$ cat config.mk
export PLATFORM = ihp-sg13g2
export DESIGN_NAME = uart_tx_periph
export DESIGN_NICKNAME = d
export VERILOG_FILES = /design/src/rtl/uart_tx_periph.sv
export SDC_FILE = /design/constraint.sdc
export NUM_CORES = 1
export LEC_CHECK = 0
export BUFFER_PORTS_ARGS = -buffer_cell sg13g2_buf_1
export CAP_MARGIN = 10
export CORE_ASPECT_RATIO = 1.5
export CORE_MARGIN = 20
export CORE_UTILIZATION = 53
export DETAILED_ROUTE_END_ITERATION = 8
export HOLD_SLACK_MARGIN = 0.03
export PLACE_DENSITY = 0.81
export SLEW_MARGIN = 0
export SYNTH_ARGS = -nofsm -noshare
export SYNTH_HDL_FRONTEND = slang
export SYNTH_SLANG_ARGS = --single-unit
$ cat constraint.sdc
create_clock -name clk -period 1.25 [get_ports clk]
set_input_delay 0.1875 -clock clk [delete_from_list [all_inputs] [get_ports clk]]
set_output_delay 0.1875 -clock clk [all_outputs]
set_load 0.01 [all_outputs]
$ cat src/rtl/uart_tx_periph.sv
// Memory-mapped 8N1 UART transmitter with a byte FIFO and a programmable bit divisor.
// Registers: TXDATA (0x0), STATUS (0x4), BAUDDIV (0x8), CTRL (0xC).
module uart_tx_periph #(
  parameter int unsigned FIFO_DEPTH = 8,
  parameter logic [15:0] DIV_RESET  = 16'd868
) (
  input  logic        clk,
  input  logic        reset,
  input  logic        sel,
  input  logic        we,
  input  logic [3:0]  addr,
  input  logic [31:0] wData,
  output logic [31:0] rData,
  output logic        tx,
  output logic        irq
);
  localparam int unsigned PW = $clog2(FIFO_DEPTH);
  localparam int unsigned CW = PW + 1;

  typedef enum logic [1:0] {IDLE, START, DATA, STOP} state_t;
  state_t state, state_next;

  logic [7:0]    mem [FIFO_DEPTH];
  logic [PW-1:0] wr_ptr, rd_ptr;
  logic [CW-1:0] count, count_next;
  logic          ovf, enable;
  logic [15:0]   baud_div, div_q, div_cnt;
  logic [2:0]    bit_cnt;
  logic [7:0]    shift;
  logic          full, empty, push, push_ok, pop, bit_end, busy, status_wr;
  logic          unused_bits;

  assign unused_bits = ^{wData[31:16], addr[1:0]};

  assign full      = (count == CW'(FIFO_DEPTH));
  assign empty     = (count == '0);
  assign push      = sel && we && (addr[3:2] == 2'd0);
  assign status_wr = sel && we && (addr[3:2] == 2'd1);
  assign push_ok   = push && !full;
  assign pop       = (state == IDLE) && enable && !empty;
  assign bit_end   = (div_cnt == div_q);

  always_comb begin
    count_next = count;
    if (push_ok && !pop)      count_next = count + CW'(1);
    else if (!push_ok && pop) count_next = count - CW'(1);
  end

  always_ff @(posedge clk) begin
    if (reset) state <= IDLE;
    else       state <= state_next;
  end

  always_comb begin
    state_next = state;
    case (state)
      IDLE:    if (pop) state_next = START;
      START:   if (bit_end) state_next = DATA;
      DATA:    if (bit_end && bit_cnt == 3'd7) state_next = STOP;
      STOP:    if (bit_end) state_next = IDLE;
      default: state_next = IDLE;
    endcase
  end

  always_comb begin
    tx   = 1'b1;
    busy = 1'b1;
    case (state)
      IDLE:    busy = 1'b0;
      START:   tx = 1'b0;
      DATA:    tx = shift[0];
      STOP:    tx = 1'b1;
      default: ;
    endcase
  end

  // FIFO storage needs no reset; emptiness is carried by count alone.
  always_ff @(posedge clk) begin
    if (!reset && push_ok) mem[wr_ptr] <= wData[7:0];
  end

  always_ff @(posedge clk) begin
    if (reset) begin
      wr_ptr   <= '0;
      rd_ptr   <= '0;
      count    <= '0;
      ovf      <= 1'b0;
      enable   <= 1'b1;
      baud_div <= DIV_RESET;
      div_q    <= DIV_RESET;
      div_cnt  <= '0;
      bit_cnt  <= '0;
      shift    <= '0;
      irq      <= 1'b1;
    end else begin
      count <= count_next;
      irq   <= (count_next == '0) && (state_next == IDLE);
      if (push_ok) wr_ptr <= wr_ptr + PW'(1);
      if (pop)     rd_ptr <= rd_ptr + PW'(1);
      if (push && full)             ovf <= 1'b1;
      else if (status_wr && wData[3]) ovf <= 1'b0;
      if (sel && we && addr[3:2] == 2'd2) baud_div <= wData[15:0];
      if (sel && we && addr[3:2] == 2'd3) enable   <= wData[0];
      // Divisor is captured at pop so BAUDDIV writes only affect the next frame.
      if (pop) begin
        shift   <= mem[rd_ptr];
        div_q   <= baud_div;
        div_cnt <= '0;
        bit_cnt <= '0;
      end else if (state != IDLE) begin
        if (bit_end) begin
          div_cnt <= '0;
          if (state == DATA) begin
            shift   <= {1'b0, shift[7:1]};
            bit_cnt <= bit_cnt + 3'd1;
          end
        end else begin
          div_cnt <= div_cnt + 16'd1;
        end
      end
    end
  end

  always_comb begin
    rData = '0;
    if (sel) begin
      case (addr[3:2])
        2'd1:    rData[7:0]  = {4'(count), ovf, empty, full, busy};
        2'd2:    rData[15:0] = baud_div;
        2'd3:    rData[0]    = enable;
        default: ;
      endcase
    end
  end
endmodule

==> results.yml, run 1 <==
worst_setup_path:
  crit_chain: "xor2_1, nor4_2, nand4_1, buf_1, o21ai_1, buf_4, buf_8, nor2_2"
  reg2reg_slack_ns: -0.12
  critical-path-max-stage-delay_ns: 0.23
  worstSetupPathType: "flop to flop"
  path_max_fanout: 7
  crit_buf_inv: 3
  worst_setup_path_start_kind: "flop"
  endpoint_kind: "flop"
  slowest_stage: "nand4_1"
  required_ns: 1.49
  crit_family: "simple AND/OR/NAND/NOR gates"
  cp.arrival_ns: 1.61
timing:
  worstMarginPinSlew_ns: 0.225
  drv_slew: 0
  finClkSkew_ns: 0.00825
  worst_slack_ns: -0.117
  fin_crit_ns: 1.37
  fin_crit_sh_pct: 109
  finalHoldViolCount: 0
  max_slew_margin_pct: 91.0
  timing.hold.ws_ns: 0.0464
  fmax_ghz: 0.731
  rsz0062_at_grt: "true"
  setup_viol: 28
  fanout_violations: 1
global_route:
  grt_pass1_vias: 5424
  track_usage_pct: 8.54
  grt_max_degree: 17
  antenna_found_initial: 0
  overflow: 0
  grt_pass1_wl_um: 37800
die:
  tapcell.inserted: 0
  core_area_um2: 24100
  die_w_um: 168
  ios: 74
  fp-row-count: 50
  start_util_pct: 53.9
  die_area_um2: 38900
  die_h_um: 232
synthesis:
  synth_top_flop_cell: "dfrbpq_1"
  yosysSeqAreaShare_pct: 53.1
  synth.distinct_cells: 34
  synth_cells: 663
  yosys_warnings: 1
  syn_avg_cell_area_um2: 19.6
  synth_seq_cells: 141
  syn_area_um2: 13000
clock_tree:
  cts_root_buf: "buf_8"
  path_clk_slew_ns: 0.03
  clockBufferDepth: 3
  numClockSinks: 141
  htree_num_levels: 5
  cts_tree: "built"
  cts_buffers: 49
  insertion_delay_ns: 0.37
routing:
  drc: 0
  drtIter0Drc: 384
  postRouteAntennaNets: 0
  firstDrtPassIters: 5
  num_vias: 5586
  wirelength_um: 24800
  vias_per_cell: 5.68
  wire_per_inst_um: 25.3
layout:
  finalNetCount: 1012
  syn_to_final_growth_pct: 29.7
  fin_area_um2: 16900
  register_area_um2: 6920
  n_fill_cell: 1005
  num_antenna_cells: 0
  drive_above_1_share_pct: 14.8
  multiInputGateArea_um2: 5360
  final_cells: 983
place:
  globalplace.congestion: 0.491
  place_area_um2: 14800
  dp.cells: 897
  dpl.hpwl_um: 17200
  port_buffers: 39
hold_path:
  hp-class: "input port to flop"
status:
  outcome: "complete, but fails checks"
  violations: "max-fanout violations, negative setup slack"
power_and_ir_drop:
  p_leak_nw: 589
  report.power.total_mw: 13.6
  power.density_nw_per_um2: 808
  peakVddDrop_uv: 16200
run:
  drv_cap: 0
[stage by stage]
stage | setup WS, ns | util, % | TNS, ns
2_1_floorplan | 0.0773 | - | 0
3_3_place_gp | -0.0354 | 61.2 | -0.252
3_5_place_dp | -0.0743 | 61.2 | -0.751
4_1_cts | -0.0868 | 69.2 | -1.65
5_1_grt | -0.199 | 69.9 | -4.82
6_report | -0.117 | 69.9 | -2.25
[where the power goes]
| part | internal [mW] | switching (mW) |
|---|---|---|
| combinational | 0.847 | 0.748 |
| sequential | 6.47 | 0.128 |
| clock | 3.82 | 1.63 |
| total | 11.1 | 2.50 |
[timing repair]
| action | in CTS | in global routing |
|---|---|---|
| gates resized for setup | 28 | 24 |
| pin swaps | 20 | 9 |
| setup buffers | 8 | 7 |
| setup endpoints to repair | 28 | 89 |
| hold buffers | 11 | 0 |
| hold endpoints to repair | 11 | 0 |
[cells in the final DEF, fill, tap and decap left out, drive strengths merged, types with 11 or more instances in the layout]
| master | instances |
|---|---|
| mux4 | 16 |
| a22oi | 11 |
| nor2 | 36 |
| dlygate4sd3 | 11 |
| mux2 | 70 |
| tielo | 16 |
| nand2 | 82 |
| nor4 | 11 |
| buf | 218 |
| nor3 | 14 |
| nor2b | 11 |
| a21oi | 38 |
| dfrbpq | 141 |
| and2 | 25 |
| inv | 26 |
| xor2 | 25 |
| tiehi | 141 |
| xnor2 | 13 |
| o21ai | 23 |
| nand3 | 18 |
[cell usage after synthesis (12+ instances only)]
library cell	n	share of area, %
buf_2	18	1.3
buf_1	41	2.3
xor2_1	25	2.8
xnor2_1	13	1.5
and2_1	25	1.7
nor2_1	32	1.8
a21oi_1	38	2.6
buf_4	12	1.3
nand3_1	18	1.3
o21ai_1	23	1.6
nand2_1	80	4.5
inv_1	13	0.54
mux2_1	70	9.8
mux4_1	16	4.7
dfrbpq_1	141	53
[cell type report]
| type | instances | share of cell area [%] |
|---|---|---|
| clock buffer | 49 | 8.91 |
| timing repair buffer | 180 | 10.7 |
| tie | 157 | 6.75 |
| multi-input combinational | 430 | 31.8 |
| clock inverter | 13 | 0.419 |
| inverter | 13 | 0.430 |
| sequential | 141 | 41.0 |
[state kept, by name (all words and copies together) (netlist names), named ones only]
register / flops
count: 4
irq: 1
wr_ptr: 3
ovf: 1
rd_ptr: 3
enable: 1
state: 2
mem: 64
baud_div: 16
div_q: 16
shift: 8
div_cnt: 16
bit_cnt: 3
[path summary, 6_finish.rpt]
kind | start | endpoint | cells after the start
setup / recovery | div_q[11] | div_cnt[14] | 8
hold / removal | wData[0] | baud_div[0] | 3
setup reg to reg | div_q[11] | div_cnt[14] | 8
hold reg to reg | baud_div[14] | div_q[14] | 2
[cells by family after synthesis]
| group | count (synthesis) | share of synthesized area (%) |
|---|---|---|
| AOI/OAI and AO/OA | 81 | 6.17 |
| xor gates and xnor gates | 38 | 4.24 |
| buffers and inverters | 90 | 6.51 |
| DFF | 141 | 53.1 |
| muxes | 86 | 14.4 |
| other | 2 | 0.112 |
| and+or+nand+nor | 225 | 15.4 |
[metal layers]
metal / GRT usage (%) / up-vias / wire length, um / share of wire, %
Metal5: 0 / - / 10 / 0.040
Metal4: 0.290 / 2 / 1550 / 6.2
Metal3: 9.81 / 193 / 8010 / 32
Metal2: 26.1 / 2522 / 15300 / 61
Metal1: - / 2869 / - / -
[worst register-to-register path, stage delays in order, from the launching register on]
cell	delay, ns
dfrbpq_2	0.18
xor2_1	0.15
nor4_2	0.19
nand4_1	0.23
buf_1	0.13
o21ai_1	0.11
buf_4	0.15
buf_8	0.09
nor2_2	0.03
Note: power is estimated with default switching activity, not from simulation.
==> run 2: changes to the inputs <==
--- a/config.mk
+++ b/config.mk
@@ -9,10 +9,11 @@
 export CAP_MARGIN = 10
 export CORE_ASPECT_RATIO = 1.5
 export CORE_MARGIN = 20
-export CORE_UTILIZATION = 53
+export CORE_UTILIZATION = 35
 export DETAILED_ROUTE_END_ITERATION = 8
 export HOLD_SLACK_MARGIN = 0.03
-export PLACE_DENSITY = 0.81
+export PLACE_DENSITY = 0.58
+export RECOVER_POWER = 100
 export SLEW_MARGIN = 0
 export SYNTH_ARGS = -nofsm -noshare
 export SYNTH_HDL_FRONTEND = slang
==> run 2 against run 1 <==
  * Total power rose by 0.22%
  * The run still ends with max-fanout violations, negative setup slack unresolved
  * Design area rose by 0.34%
  * First-iteration DRC count fell by 47%
  * Die area rose by 40%
  * Sequential power is essentially flat
  * Final cell count grew 0.92%
  * Critical endpoint is now bit_cnt[1]
  * Maximum frequency rose by 5.3%
  * Global-route usage down 2.6 points
  * Clock power is essentially flat
  * Non-clock buffer count increased by 9
  * Highest routed layer is now Metal4
  * Worst hold slack improved by 0.011 ns
==> results.yml, run 2 (synthesis gave the netlist of run 1 again) <==
timing:
  worstMarginPinSlew_ns: 0.243
  setup_viol: 16
  timing.hold.ws_ns: 0.0570
  rsz0062_at_grt: "true"
  max_slew_margin_pct: 90.3
  fanout_violations: 1
  finalHoldViolCount: 0
  fmax_ghz: 0.770
  worst_slack_ns: -0.0489
  finClkSkew_ns: 0.00521
  fin_crit_ns: 1.30
  drv_slew: 0
  fin_crit_sh_pct: 104
clock_tree:
  cts_buffers: 49
  clockBufferDepth: 3
  numClockSinks: 141
  cts_tree: "built"
  path_clk_slew_ns: 0.03
  insertion_delay_ns: 0.37
  htree_num_levels: 5
  cts_root_buf: "buf_8"
layout:
  syn_to_final_growth_pct: 30.1
  drive_above_1_share_pct: 14.0
  most-common-layout-cells: "141 x tiehi, 134 x dfrbpq_1, 130 x buf_1"
  regMostFlops: "mem"
  final_util_pct: 46.8
  num_antenna_cells: 0
  fin_area_um2: 16900
  final_cells: 992
  largest_reg_flops: 64
  final_common_cell: "tiehi"
  finalNetCount: 1021
routing:
  wire_per_inst_um: 24.3
  num_vias: 5327
  vias_per_cell: 5.37
  drc: 0
  firstDrtPassIters: 4
  wirelength_um: 24100
  drtIter0Drc: 205
  postRouteAntennaNets: 0
place:
  globalplace.congestion: 0.476
  dpl.hpwl_um: 18300
  port_buffers: 39
  dp.cells: 901
  place_area_um2: 14800
power_and_ir_drop:
  peakVddDrop_uv: 18300
  p_leak_nw: 1310
  power.density_nw_per_um2: 807
  report.power.total_mw: 13.7
die:
  die_w_um: 197
  die_h_um: 276
  start_util_pct: 36.0
  ios: 74
  fp-row-count: 61
  die_area_um2: 54500
  core_area_um2: 36200
  tapcell.inserted: 0
worst_setup_path:
  reg2reg_slack_ns: -0.05
  endpoint_kind: "flop"
  rr_startpoint: "div_q[11]"
  worst_setup_path_start_kind: "flop"
  cp.arrival_ns: 1.55
  reg2reg_depth: 7
  reg2reg_to: "bit_cnt[1]"
  worstSetupPathType: "flop to flop"
  path_max_fanout: 3
  required_ns: 1.50
hold_path:
  hold_path_depth: 2
  worstHoldEndpoint: "mem[4][2]"
  worstHoldStart: "wData[2]"
  hp-class: "input port to flop"
global_route:
  grt_pass1_wl_um: 37400
  overflow: 0
  grt_max_degree: 17
  grt_pass1_vias: 5599
  track_usage_pct: 5.99
  antenna_found_initial: 0
status:
  outcome: "complete, but fails checks"
  violations: "max-fanout violations, negative setup slack"
run:
  drv_cap: 0
-- run 2: cell types whose count changed in the layout (fill, tap and decap cells not counted), sizes merged --
cell	previous run	this run
dlygate4sd3	11	14
buf	218	224
-- run 2: final cells by class --
cell class | instances | area [um2]
clock buffers | 49 | 1500
clock inverters | 13 | 70.8
fillers | 2098 | 19300
inverters | 13 | 72.6
multi-input cells | 430 | 5340
flip-flops and latches | 141 | 6920
tie cells | 157 | 1140
repair buffers | 189 | 1890
-- run 2: critical path, cell delays in order, from the launching register on --
cell and delay (ns):
dfrbpq_2 0.18, xor2_1 0.15, nor4_2 0.19, nand4_1 0.17
buf_2 0.14, buf_1 0.08, nor3_2 0.08, mux2_1 0.17
-- run 2: metrics by stage --
stage	setup WS (ns)	TNS, ns
3_5_place_dp	-0.0396	-0.547
5_1_grt	-0.139	-4.40
3_3_place_gp	-0.0420	-0.543
2_1_floorplan	0.0773	0
4_1_cts	-0.0371	-0.276
6_report	-0.0489	-0.212
-- run 2: how the worst max path moves through the flow --
| stage | startpoint | to | slack, ns | depth (start not counted) |
|---|---|---|---|---|
| after detailed placement | div_cnt[11] | state[0] | -0.04 | 6 |
| after global routing | div_q[11] | shift[4] | -0.14 | 7 |
| final | div_q[11] | bit_cnt[1] | -0.05 | 7 |
| after global placement | div_cnt[11] | state[0] | -0.04 | 6 |
| after CTS | div_q[11] | shift[4] | -0.04 | 6 |
| after floorplan | we | mem[3][0] | 0.08 | 7 |
-- run 2: report_power, final --
part           total (mW)  internal (mW)  switching (mW)
combinational        1.60          0.880           0.718
sequential           6.59           6.47           0.122
clock                5.48           3.82            1.66
total                13.7           11.2            2.50
-- run 2: metal layers --
metal	up-vias	wire (um)	track usage, %
Metal3	55	8440	7.70
Metal1	2905	-	-
Metal5	-	0	0
Metal4	0	311	0
Metal2	2367	15400	17.3
-- run 2: what timing repair did --
item	in CTS	in global routing
hold buffers	14	0
gates resized for setup	24	34
setup buffers	7	10
pin swaps	8	26
hold endpoints to repair	14	0
setup endpoints to repair	20	61
==> run 3: changes to the inputs <==
--- a/config.mk
+++ b/config.mk
@@ -9,12 +9,13 @@
 export CAP_MARGIN = 10
 export CORE_ASPECT_RATIO = 1.5
 export CORE_MARGIN = 20
-export CORE_UTILIZATION = 35
+export CORE_UTILIZATION = 53
 export DETAILED_ROUTE_END_ITERATION = 8
 export HOLD_SLACK_MARGIN = 0.03
-export PLACE_DENSITY = 0.58
+export PLACE_DENSITY = 0.81
 export RECOVER_POWER = 100
 export SLEW_MARGIN = 0
 export SYNTH_ARGS = -nofsm -noshare
 export SYNTH_HDL_FRONTEND = slang
 export SYNTH_SLANG_ARGS = --single-unit
+export TNS_END_PERCENT = 1
==> run 3 against run 2 <==
  * The flow still finishes with violations (max-fanout violations, negative setup slack)
  * Clock power is essentially flat
  * Combinational power shrank 8%
  * Worst setup slack lost 0.018 ns
  * Maximum frequency shrank 1.4%
  * Total power shrank 1.1%
  * Critical path type is now flop to output pin
  * Largest power group unchanged
  * Highest routed layer unchanged
==> results.yml, run 3 (synthesis gave the netlist of run 1 again) <==
timing:
  max_slew_margin_pct: 91.0
  finalHoldViolCount: 0
  fanout_violations: 1
  worstMarginPinSlew_ns: 0.227
  setup_viol: 24
  worst_slack_ns: -0.0673
  setup-tns-final_ns: -0.530
  rsz0062_at_grt: "true"
  fin_crit_ns: 1.32
  fmax_ghz: 0.759
  timing.hold.ws_ns: 0.0403
  finClkSkew_ns: 0.0103
  drv_slew: 0
  fin_crit_sh_pct: 105
worst_setup_path:
  cp-startpoint: "count[2]"
  slowest_stage: "dfrbpq_1"
  reg2reg_depth: 7
  crit_chain: "nor3_1, and2_1, a22oi_1, nor2b_1, buf_2"
  required_ns: 1.06
  worst_setup_path_start_kind: "flop"
  critical-path-max-stage-delay_ns: 0.21
  cp.arrival_ns: 1.13
  reg2reg_slack_ns: -0.03
  worstSetupPathType: "flop to output pin"
  path_max_fanout: 5
  cp-endpoint: "rData[1]"
  endpoint_kind: "output pin"
  reg2reg_to: "shift[4]"
  rr_startpoint: "div_cnt[3]"
routing:
  drtIter0Drc: 358
  drc: 0
  wirelength_um: 23900
  wire_per_inst_um: 24.6
  firstDrtPassIters: 4
  vias_per_cell: 5.62
  num_vias: 5457
  postRouteAntennaNets: 0
global_route:
  grt_max_degree: 17
  antenna_found_initial: 0
  overflow: 0
  track_usage_pct: 8.47
  grt_pass1_vias: 5390
  grt_pass1_wl_um: 37500
power_and_ir_drop:
  power.density_nw_per_um2: 816
  report.power.total_mw: 13.5
  peakVddDrop_uv: 16200
  p_leak_nw: 596
run:
  drv_cap: 0
clock_tree:
  cts_root_buf: "buf_8"
  clockBufferDepth: 3
  path_clk_slew_ns: 0.03
  cts_buffers: 49
  numClockSinks: 141
  htree_num_levels: 5
  cts_tree: "built"
  insertion_delay_ns: 0.37
place:
  globalplace.congestion: 0.491
  dp.cells: 897
  dp_slack_ns: -0.0743
  dpl.hpwl_um: 17200
  port_buffers: 39
layout:
  num_antenna_cells: 0
  syn_to_final_growth_pct: 27.4
  most-common-layout-cells: "141 x tiehi, 137 x dfrbpq_1, 119 x buf_1"
  largest_reg_flops: 64
  finalNetCount: 1000
  final_cells: 971
  final_common_cell: "tiehi"
  regMostFlops: "mem"
  drive_above_1_share_pct: 11.9
die:
  ios: 74
  start_util_pct: 53.9
  die_h_um: 232
  fp-row-count: 50
  die_w_um: 168
  tapcell.inserted: 0
  die_area_um2: 38900
  core_area_um2: 24100
hold_path:
  worstHoldStart: "wData[0]"
  hp-class: "input port to flop"
  hold_path_depth: 3
status:
  outcome: "complete, but fails checks"
  violations: "max-fanout violations, negative setup slack"
run 3: cell type report:
type                    count  area [um2]
fillers                  1047        7560
inverters                  13        72.6
repair buffers            168        1570
flip-flops and latches    141        6910
clock buffers              49        1500
tie cells                 157        1140
clock inverters            13        70.8
multi-input cells         430        5310
run 3: timing repair:
| item | in CTS | in global routing |
|---|---|---|
| setup endpoints to repair | 28 | 78 |
| resized for setup | 15 | 17 |
| hold buffers | 11 | 0 |
| pin swaps | 7 | 7 |
| setup buffers | 1 | 0 |
| endpoints found under the hold margin | 11 | 0 |
run 3: routing by layer:
metal,global-route usage (%),wire (um),vias up
Metal1,-,-,2850
Metal2,25.8,14900,2452
Metal3,9.79,7730,155
Metal4,0.220,1280,0
Metal5,0,0,-
run 3: how the worst min path moves through the flow:
stage                        endpoint  slack, ns
after global placement      div_q[14]       0.29
after detailed placement    div_q[10]       0.30
after CTS                 baud_div[0]       0.03
after floorplan             div_q[13]       0.28
final                     baud_div[0]       0.04
after global routing      baud_div[0]       0.04
run 3: power breakdown:
| part | internal, mW | switching [mW] |
|---|---|---|
| clock | 3.82 | 1.63 |
| combinational | 0.779 | 0.698 |
| sequential | 6.46 | 0.128 |
| total | 11.1 | 2.46 |
run 3: critical path: cells and delay by family, from the launching register on:
kind                   cells  cell delay, ns
AND/OR/NAND/NOR            3            0.40
AO/OA/AOI/OAI              1            0.06
buffers and inverters      1            0.10
flip-flops                 1            0.21
run 3: metrics by stage:
step / util, % / area (um2)
final: 68.7 / 16600
after global routing: 68.7 / 16600
after CTS: 68.6 / 16600
after detailed placement: 61.2 / 14800
after global placement: 61.2 / 14800
after floorplan: - / 14100
